$ cat config.mk
export PLATFORM = asap7
export DESIGN_NAME = ucsbece154b_dmem_wbuf
export DESIGN_NICKNAME = d
export VERILOG_FILES = /design/src/rtl/ucsbece154b_dmem_wbuf.sv
export SDC_FILE = /design/constraint.sdc
export NUM_CORES = 1
export LEC_CHECK = 0
export ABC_AREA = 1
export BUFFER_PORTS_ARGS = -buffer_cell BUFx2_ASAP7_75t_R
export CAP_MARGIN = 20
export CELL_PAD_IN_SITES_DETAIL_PLACEMENT = 0
export CELL_PAD_IN_SITES_GLOBAL_PLACEMENT = 1
export CORE_UTILIZATION = 33
export CORNER = TC
export DETAILED_ROUTE_END_ITERATION = 10
export MAX_ROUTING_LAYER = M5
export PLACE_DENSITY_LB_ADDON = 0.2
export REMOVE_ABC_BUFFERS = 1
export SLEW_MARGIN = 20
export SYNTH_ARGS = -nofsm -noshare
export SYNTH_HDL_FRONTEND = slang
export SYNTH_SLANG_ARGS = --single-unit
$ cat constraint.sdc
# times in ps, capacitances in fF
create_clock -name clk -period 530 [get_ports clk]
set_input_delay 106 -clock clk [delete_from_list [all_inputs] [get_ports clk]]
set_output_delay 106 -clock clk [all_outputs]
set_load 0.5 [all_outputs]
$ cat src/rtl/ucsbece154b_dmem_wbuf.sv
// Data-memory front end: a FIFO write buffer sits between the core M stage and backing memory.
// Define WB_FORWARD_EN to let loads hit in the buffer; otherwise every load waits for a full drain.
module ucsbece154b_dmem_wbuf #(
    parameter int WB_DEPTH    = 4,
    parameter int MEM_LAT_MAX = 0
) (
    input  logic        clk,
    input  logic        reset,
    input  logic        MemReadM_i,
    input  logic        MemWriteM_i,
    input  logic [31:0] ALUResultM_i,
    input  logic [31:0] WriteDataM_i,
    output logic [31:0] ReadDataM_o,
    output logic        StallM_o,
    output logic        MemReq_o,
    output logic        MemWe_o,
    output logic [31:0] MemAddr_o,
    output logic [31:0] MemWData_o,
    input  logic        MemAck_i,
    input  logic [31:0] MemRData_i
);

    localparam int PTR_W = $clog2(WB_DEPTH);
    localparam logic [PTR_W:0] FULL_CNT = (PTR_W+1)'(WB_DEPTH);
    localparam int unused_mem_lat = MEM_LAT_MAX;

    typedef enum logic [1:0] {IDLE, WRITE, READ, RDONE} state_t;

    state_t           state, state_next;
    logic [29:0]      wb_addr [WB_DEPTH];
    logic [31:0]      wb_data [WB_DEPTH];
    logic [PTR_W-1:0] head, tail;
    logic [PTR_W:0]   count, count_next;
    logic [31:0]      rdata;

    logic [29:0] word_addr;
    logic        is_store, is_load, full, push, pop;
    logic        load_miss, read_go, store_stall, load_stall;
    logic        mem_req, mem_we;
    logic [31:0] mem_addr, mem_wdata, load_data;
    logic        unused_lsbs;

    assign word_addr   = ALUResultM_i[31:2];
    assign unused_lsbs = ^ALUResultM_i[1:0];
    assign is_store    = MemWriteM_i;
    assign is_load     = MemReadM_i & ~MemWriteM_i;
    assign full        = (count == FULL_CNT);
    assign pop         = (state == WRITE) & MemAck_i;
    assign push        = is_store & (~full | pop);
    assign count_next  = count + (PTR_W+1)'(push) - (PTR_W+1)'(pop);

`ifdef WB_FORWARD_EN
    logic             hit;
    logic [31:0]      fwd_data;
    logic [PTR_W-1:0] idx;

    // Scan oldest to youngest so the last match (youngest store) wins.
    always_comb begin
        hit      = 1'b0;
        fwd_data = '0;
        idx      = '0;
        for (int k = 0; k < WB_DEPTH; k++) begin
            idx = head + PTR_W'(k);
            if ((k < int'(count)) && (wb_addr[idx] == word_addr)) begin
                hit      = 1'b1;
                fwd_data = wb_data[idx];
            end
        end
    end

    assign load_miss = is_load & ~hit;
    assign read_go   = load_miss;
    assign load_data = (state == RDONE) ? rdata : (hit ? fwd_data : 32'h0);
`else
    // Without forwarding a load may only read memory once nothing older is buffered.
    assign load_miss = is_load;
    assign read_go   = load_miss & (count_next == '0);
    assign load_data = (state == RDONE) ? rdata : 32'h0;
`endif

    assign store_stall = is_store & full & ~pop;
    assign load_stall  = load_miss & (state != RDONE);

    always_ff @(posedge clk or negedge reset) begin
        if (!reset) begin
            state <= IDLE;
            head  <= '0;
            tail  <= '0;
            count <= '0;
            rdata <= '0;
        end else begin
            state <= state_next;
            count <= count_next;
            if (push)
                tail <= tail + 1'b1;
            if (pop)
                head <= head + 1'b1;
            if ((state == READ) && MemAck_i)
                rdata <= MemRData_i;
        end
    end

    always_ff @(posedge clk) begin
        if (push) begin
            wb_addr[tail] <= word_addr;
            wb_data[tail] <= WriteDataM_i;
        end
    end

    // A pending read takes priority over draining, but never preempts a write already on the bus.
    always_comb begin
        state_next = state;
        mem_req    = 1'b0;
        mem_we     = 1'b0;
        mem_addr   = '0;
        mem_wdata  = '0;
        case (state)
            IDLE: begin
                if (read_go)
                    state_next = READ;
                else if (count != '0)
                    state_next = WRITE;
            end
            WRITE: begin
                mem_req   = 1'b1;
                mem_we    = 1'b1;
                mem_addr  = {wb_addr[head], 2'b00};
                mem_wdata = wb_data[head];
                if (MemAck_i) begin
                    if (read_go)
                        state_next = READ;
                    else if (count_next != '0)
                        state_next = WRITE;
                    else
                        state_next = IDLE;
                end
            end
            READ: begin
                mem_req  = 1'b1;
                mem_addr = {word_addr, 2'b00};
                if (MemAck_i)
                    state_next = RDONE;
            end
            RDONE: state_next = IDLE;
            default: state_next = IDLE;
        endcase
    end

    assign MemReq_o    = mem_req;
    assign MemWe_o     = mem_we;
    assign MemAddr_o   = mem_addr;
    assign MemWData_o  = mem_wdata;
    assign StallM_o    = reset & (store_stall | load_stall);
    assign ReadDataM_o = (reset & is_load) ? load_data : 32'h0;

endmodule
==> metrics.cfg, run 1 <==
[route]
drt_iter0_drc = 192
drt_wl_total_mm = 4.34
first_pass_iters = 4
ant_nets = 0
drc = 0
wl_per_cell_um = 2.41
via_per_inst = 7.12
num_vias = 12809

[power_and_ir_drop]
internal-power_uw = 2500
sw_frac_of_total_pct = 34.5
seq_power_share_pct = 39.1
p_sw_uw = 1320
p_per_area_mw_per_mm2 = 17800
comb_power_share_pct = 47.6
clkPwrFrac_pct = 13.4
p_leak_uw = 0.165
ir_worst_vdd_mv = 4.27

[clocking]
clk_transition_reported_paths_ps = 16
cts.sinks = 289
cts_buffers = 18
clk_latency_ps = 88
cts_root_buf = BUFx8
cts_buffer_depth = 3
hold_buffers = 0
cts_resized = 0
cts_tree = built
cts_max_level = 1
post-cts-setup-buffers = 0

[synth]
ys_ff_latch = 289
ys_seq_area_share_pct = 44.9
synth_cell_types = 31
syn-cell-area_um2 = 196
ys_warn_count = 1
synth_cells = 1447
synthArstFlopShare_pct = 14.2
syn_avg_cell_area_um2 = 0.135
synthFlopType = DFFHQNx1

[sta]
max_slew.worst_pin.slew_ps = 259
post-route-period-util_pct = 95.6
max_slew_margin_pct = 19.0
finalClockSkew_ps = 8.44
maxSlewViolCount = 0
layout_min_cycle_time_ps = 507
rsz0062_at_grt = false
setup-tns-final_ps = 0
whs_ps = 38.3
finalSetupViolCount = 0
hold_viol_final = 0
max_freq_ghz = 1.97

[final_layout]
nFillCells = 2800
multi_input_area_um2 = 91.9
antenna_cells = 0
final-seq-area_um2 = 87.9
fin_nets = 1712
area_growth_syn_to_layout_pct = 9.30
drive_gt1_share_pct = 24.4
final_area_um2 = 214

[critical_path]
crit_path_max_incr_delay_ps = 97
worst_setup_path_start_kind = flip-flop
crit_fanout = 22
end_kind = primary output
worst-path-buf-inv = 4
crit_top_cell = INVx2
crit_path_top_delay_cell = DFFASRHQNx1
cp.required_ps = 424
path_cells = INVx2, NOR2x1, INVx2, BUFx6f, AOI21x1, BUFx2
arrival_ps = 401
cpLargestDelayFamily = buffers and inverters
worstSetupPathType = reg2out

[floorplanning]
start_util_pct = 33.5
die_w_um = 26.4
die_area_um2 = 695
fp.dieH_um = 26.4
core_um2 = 584
num_io_pins = 200
rows = 89

[global_route]
grt_use_total_pct = 9.52
grt_max_degree = 95
grt_pass1_vias = 12021
overflow = 0
grt_pass1_wl_mm = 6.62

[placed_design]
dpl_cell_area_um2 = 207
portBuffers = 195
hpwl_mm = 2.63
gp_congestion = 0.565

[worst_hold_path]
hold_class = in2reg

[status]
outcome = complete, no violations

[job]
drv_cap = 0

-- worst register-to-register path, delay by kind of cell, from the launching register on --
kind                     cells  stage delay, ps
AO/OA/AOI/OAI                5              80
XOR/XNOR                     2              69
adder cells (fa/ha/maj)      1              34
buffers and inverters        2              35
flip-flops                   1              97
AND/OR/NAND/NOR              3              93
-- path summary, 6_finish.rpt --
check                           cells past startpoint  slack, ps            from             end
worst max register to register                     13        106        state[1]        state[1]
min in group asynchronous                           2         55           reset       rdata[17]
worst min register to register                      2         71  wb_data[3][25]  wb_data[3][25]
worst max-delay path                                6         23        state[1]  MemWData_o[31]
worst min-delay path                                2         38   MemRData_i[7]        rdata[7]
max in group asynchronous                           2        435           reset       rdata[15]
-- stage by stage --
step | utilization [%] | power (µW) | setup WS, ps | std cells
2_1_floorplan | - | 3000 | -323 | 1367
3_3_place_gp | 35.4 | 3330 | 86.5 | 1768
3_5_place_dp | 35.4 | 3340 | 88.2 | 1768
4_1_cts | 36.6 | 3850 | 13.2 | 1799
5_1_grt | 36.6 | 3970 | 2.37 | 1799
6_report | 36.6 | 3810 | 23.1 | 1799
-- power by group through the flow --
stage	sequential (µW)	combinational [µW]	clock, µW
finish	1490	1810	510
global route	1510	1920	539
CTS	1490	1840	521
detailed placement	1510	1830	0
global placement	1510	1820	0
floorplan	1540	1470	0
-- cell usage after synthesis (2+ instances only) --
library cell  number  area [µm²]
AO21x1           408        35.7
AND3x1            37        3.24
OAI21x1            8       0.933
AOI21x1           35        4.08
BUFx6f            22        3.21
XOR2x2             6       0.962
INVx2              3       0.175
BUFx2             67        4.88
AND2x4             2       0.292
NOR2x1           288        25.2
BUFx12f           15        3.94
NOR2x2             2       0.292
INVx1             47        2.06
NAND2x1           34        2.97
BUFx4f             2       0.233
AND2x2             2       0.175
NAND3x1            3       0.481
BUFx3             15        1.31
DFFHQNx1         248        72.3
NOR3x1             3       0.481
AO22x1            30        3.94
AO21x2           121        12.3
DFFASRHQNx1       41        15.5
-- routing by layer --
layer	share of wire (%)	wire length [µm]	GRT usage (%)
M3	44	1910	13.7
M5	2.6	111	1.42
M2	46	2000	18.6
M6	0	0	-
M7	0	0	-
M4	7.2	313	2.13
-- cell usage in the layout (no fill, tap or decap), types with 3 or more instances in the layout --
cell type    netlist  final
DFFASRHQNx1       41     41
DFFHQNx1         248    248
INVx2              3      5
NAND2x1           34     34
BUFx16f            0     16
AND3x1            37     37
TIEHIx1            1     41
BUFx6f            22     14
XOR2x2             6      6
AO22x1            30     30
OAI21x1            8      8
AOI21x1           35     35
BUFx3             15     14
NOR2x1           288    288
NAND3x1            3      3
NOR3x1             3      3
AO21x2           121    121
INVx1             47     44
BUFx8              0      3
AO21x1           408    408
BUFx2             67    200
-- kinds of logic after synthesis --
group	count (synthesis)	synth area share [%]
AO/OA/AOI/OAI	604	29.2
XOR/XNOR	6	0.491
adder cells (fa/ha/maj)	1	0.104
buffers and inverters	172	8.13
flip-flops	289	44.9
other	2	0.0447
AND/OR/NAND/NOR	373	17.1
-- sequential cells by signal, indices dropped and copies added, names as in the netlist --
register / flops
wb_data: 128
wb_addr: 120
rdata: 32
count: 3
head: 2
state: 2
tail: 2
-- final cells by class --
class / instances / share of cell area [%]
tap: 178 / 2.43
clock inverter: 2 / 0.0681
sequential: 289 / 41.1
inverter: 51 / 1.13
clock buffer: 29 / 3.32
multi-input combinational: 984 / 43.0
tie: 43 / 0.879
timing repair buffer: 223 / 8.17
No activity file was read; power rests on OpenSTA's default activity.
==> run 2: changes to the inputs <==
- CORE_ASPECT_RATIO: unset -> 2
- SETUP_SLACK_MARGIN: unset -> 5.0
==> metrics.cfg, run 2 (synthesized netlist as in run 1, its figures left out) <==
[status]
outcome = complete, no violations

[final_layout]
antenna_cells = 0
largest_reg_flops = 128
drive_gt1_share_pct = 24.1
layout_commonest_cell = AO21x1
area_growth_syn_to_layout_pct = 9.81
layoutNonFillerInstCount = 1867
final_cell_mix = 408 x AO21x1, 288 x NOR2x1, 248 x DFFHQNx1, 197 x BUFx2, 121 x AO21x2
top_register = wb_data
fin_nets = 1705
reg.largest.list = wb_data (128), wb_addr (120), rdata (32)

[critical_path]
worstSetupPathType = reg2out
timing.rr.start = state[0]
worstReg2RegEnd = state[1]
crit_start = head[0]
worst_setup_path_start_kind = flip-flop
cp.required_ps = 424
reg2reg_slack_ps = 104
critPathCapture = MemAddr_o[9]
end_kind = primary output
crit_fanout = 94
arrival_ps = 392
worstRegToRegCells = 14

[route]
drt_wl_total_mm = 4.35
wl_per_cell_um = 2.33
first_pass_iters = 4
num_vias = 12720
ant_nets = 0
drc = 0
drt_iter0_drc = 183
via_per_inst = 6.81

[floorplanning]
die_area_um2 = 701
core_um2 = 589
rows = 127
die_w_um = 19.2
fp.dieH_um = 36.4
start_util_pct = 33.3
num_io_pins = 200

[sta]
hold_viol_final = 0
post-route-period-util_pct = 94.1
layout_min_cycle_time_ps = 498
max_freq_ghz = 2.01
max_slew.worst_pin.slew_ps = 227
finalClockSkew_ps = 8.23
whs_ps = 40.4
rsz0062_at_grt = false
max_slew_margin_pct = 29.0
fin_ws_ps = 31.5
maxSlewViolCount = 0
finalSetupViolCount = 0

[global_route]
grt_pass1_wl_mm = 6.60
grt_pass1_vias = 12124
grt_use_total_pct = 9.63
grt_max_degree = 95
overflow = 0

[power_and_ir_drop]
p_leak_uw = 0.163
p_per_area_mw_per_mm2 = 17500
ir_worst_vdd_mv = 4.29

[placed_design]
portBuffers = 195
hpwl_mm = 2.66
place_inst = 1839
gp_congestion = 0.563
place_ws_ps = 83.8

[clocking]
cts_root_buf = BUFx8
hold_buffers = 0
cts_buffer_depth = 3
cts_tree = built
clk_latency_ps = 87
post-cts-setup-buffers = 0
clk_transition_reported_paths_ps = 18
cts_resized = 0
cts_buffers = 16
cts.sinks = 289
cts_max_level = 1

[job]
drv_cap = 0

[worst_hold_path]
hold_class = in2reg

## run 2: cell count changes in the layout (fill, tap and decap cells not counted), sizes merged
cell	delta
BUF	-10
INV	+2
## run 2: stage by stage
stage | setup TNS, ps | total power [µW] | utilization, % | cell area, µm²
6_report | 0 | 3760 | 36.5 | 215
5_1_grt | 0 | 3930 | 36.5 | 215
4_1_cts | 0 | 3800 | 36.5 | 215
3_5_place_dp | 0 | 3340 | 35.4 | 209
3_3_place_gp | 0 | 3330 | 35.4 | 209
2_1_floorplan | -41631 | 3000 | - | 184
## run 2: worst max-delay path, cell delays in order, from the launching register on
cell	delay, ps
DFFASRHQNx1	73
BUFx6f	42
AO21x1	53
AO21x1	25
NAND2x1	12
AO22x1	22
BUFx2	19
## run 2: worst min path at each step
stage / start / endpoint / slack, ps / cells past startpoint
detailed placement: wb_data[1][17] / wb_data[1][17] / 70 / 2
floorplan: wb_addr[1][0] / wb_addr[1][0] / 69 / 2
finish: MemRData_i[9] / rdata[9] / 40 / 2
global route: MemRData_i[9] / rdata[9] / 34 / 2
CTS: MemRData_i[11] / rdata[11] / 34 / 2
global placement: wb_data[2][31] / wb_data[2][31] / 71 / 2
## run 2: cell type report
cell class,instances,area [µm²]
fillers,2869,374
repair buffers,218,17.2
clock inverters,4,0.277
clock buffers,24,6.07
tie cells,43,1.88
multi-input cells,984,91.9
inverters,51,2.42
well taps,254,7.41
flip-flops and latches,289,87.9
## run 2: report_power, final
part,total [µW],switching (µW),internal (µW)
combinational,1810,847,967
clock,463,223,240
sequential,1490,236,1250
## run 2: layer usage
layer / up-vias / wire length [µm] / GRT usage, % / share of wire [%]
M1: 5122 / - / - / -
M2: 7001 / 1830 / 17.1 / 42
M3: 528 / 2090 / 15.3 / 48
M4: 69 / 318 / 1.73 / 7.3
M5: 0 / 110 / 1.67 / 2.5
M6: 0 / 0 / - / 0
M7: - / 0 / - / 0
==> run 3: changes to the inputs <==
- PLACE_DENSITY_LB_ADDON: 0.2 -> 0.1
==> metrics.cfg, run 3 (synthesized netlist as in run 1, its figures left out) <==
[status]
outcome = complete, no violations

[critical_path]
worst-path-buf-inv = 3
crit_fanout = 40
cp.required_ps = 424
crit_path_top_delay_cell = DFFASRHQNx1
crit_top_cell = AO21x1
arrival_ps = 392
crit_path_max_incr_delay_ps = 71
worstSetupPathType = reg2out
path_cells = INVx3, BUFx12f, AO21x1, AO21x1, NAND2x1, AO22x1, BUFx2
end_kind = primary output
worst_setup_path_start_kind = flip-flop
cpLargestDelayFamily = buffers and inverters

[floorplanning]
fp.dieH_um = 36.4
rows = 127
num_io_pins = 200
die_w_um = 19.2
start_util_pct = 33.3
core_um2 = 589
die_area_um2 = 701

[final_layout]
nFillCells = 2847
area_growth_syn_to_layout_pct = 10.0
fin_nets = 1708
layout_commonest_cell = AO21x1
largest_reg_flops = 128
final_cell_mix = 408 x AO21x1, 288 x NOR2x1, 248 x DFFHQNx1, 197 x BUFx2, 121 x AO21x2
finalCoreUtilization_pct = 36.6
top_register = wb_data
antenna_cells = 0
layoutNonFillerInstCount = 1869
final_area_um2 = 215
drive_gt1_share_pct = 24.1
reg.largest.list = wb_data (128), wb_addr (120), rdata (32)

[sta]
hold_viol_final = 0
maxSlewViolCount = 0
finalClockSkew_ps = 9.30
setup-tns-final_ps = 0
fin_ws_ps = 32.3
post-route-period-util_pct = 93.9
finalSetupViolCount = 0
rsz0062_at_grt = false
layout_min_cycle_time_ps = 498
max_freq_ghz = 2.01
max_slew.worst_pin.slew_ps = 187
max_slew_margin_pct = 41.5

[clocking]
clk_latency_ps = 87
cts.sinks = 289
cts_buffer_depth = 3
post-cts-setup-buffers = 0
cts_root_buf = BUFx8
cts_max_level = 1
clk_transition_reported_paths_ps = 28
cts_buffers = 16
cts_tree = built

[route]
ant_nets = 0
drt_iter0_drc = 166
via_per_inst = 6.76
wl_m3_mm = 2.16
wl_per_cell_um = 2.37
drt_wl_total_mm = 4.42
drt-m2-wl_mm = 1.86
wl_m4_um = 315
drc = 0
num_vias = 12643
first_pass_iters = 4

[power_and_ir_drop]
p_per_area_mw_per_mm2 = 17500
ir_worst_vdd_mv = 3.38
p_leak_uw = 0.164

[placed_design]
place_inst = 1842
place_ws_ps = 85.9
hpwl_mm = 2.70
gp_congestion = 0.552
portBuffers = 195
dpl_cell_area_um2 = 209

[worst_hold_path]
hold_class = in2reg

[global_route]
grt.m4_usage_pct = 1.96
grt_max_degree = 95
grt_pass1_wl_mm = 6.69
overflow = 0
grt-busiest-layer = M2
grt_use_total_pct = 9.80
grtUsagem2_pct = 17.1
grt_use_m3_pct = 15.9
grt_pass1_vias = 12075

[job]
drv_cap = 0

[run 3: cell types whose count changed in the layout (fill, tap and decap cells not counted), sizes merged]
cell,previous run,this run
BUF,242,243
INV,55,56
[run 3: repair_timing]
| action | CTS | global route |
|---|---|---|
| hold endpoints to repair | 0 | 0 |
| gates resized for setup | 0 | 2 |
| hold buffers | 0 | 0 |
| endpoints found under the setup margin | 0 | 2 |
[run 3: path summary, 6_finish.rpt]
kind                                    start       endpoint  slack, ps  cells after the start
worst max-delay path                  head[1]  MemAddr_o[21]         32                      7
worst max register to register       state[0]       state[1]        103                     14
max in group asynchronous               reset       rdata[1]        430                      2
worst min-delay path            MemRData_i[3]       rdata[3]         34                      2
min in group asynchronous               reset       rdata[3]         52                      2
worst min register to register  wb_data[1][8]  wb_data[1][8]         70                      2
[run 3: per-layer routing]
metal,part of all wire (%),vias up
M1,-,5127
M7,0,-
M6,0,0
M4,7.1,69
M3,49,474
M2,42,6973
M5,2.1,0
[run 3: where the power goes]
group	total, µW	switching, µW	internal [µW]	leakage (µW)
registers	1490	235	1250	0.0643
clock network	459	227	232	0.00937
logic	1820	848	970	0.0904
total	3760	1310	2450	0.164
[run 3: layout make-up]
type | instances | area, µm² | area share, %
multi-input combinational | 984 | 91.9 | 42.7
inverter | 51 | 2.42 | 1.12
clock buffer | 22 | 5.77 | 2.68
timing repair buffer | 221 | 17.7 | 8.23
tie | 43 | 1.88 | 0.873
clock inverter | 5 | 0.394 | 0.183
tap | 254 | 7.41 | 3.44
sequential | 289 | 87.9 | 40.8
[run 3: metrics by stage]
step	hold WS, ps	total power [µW]
floorplan	69.4	3000
global placement	70.2	3340
detailed placement	70.2	3350
CTS	31.5	3810
global route	31.3	3930
finish	34.2	3760
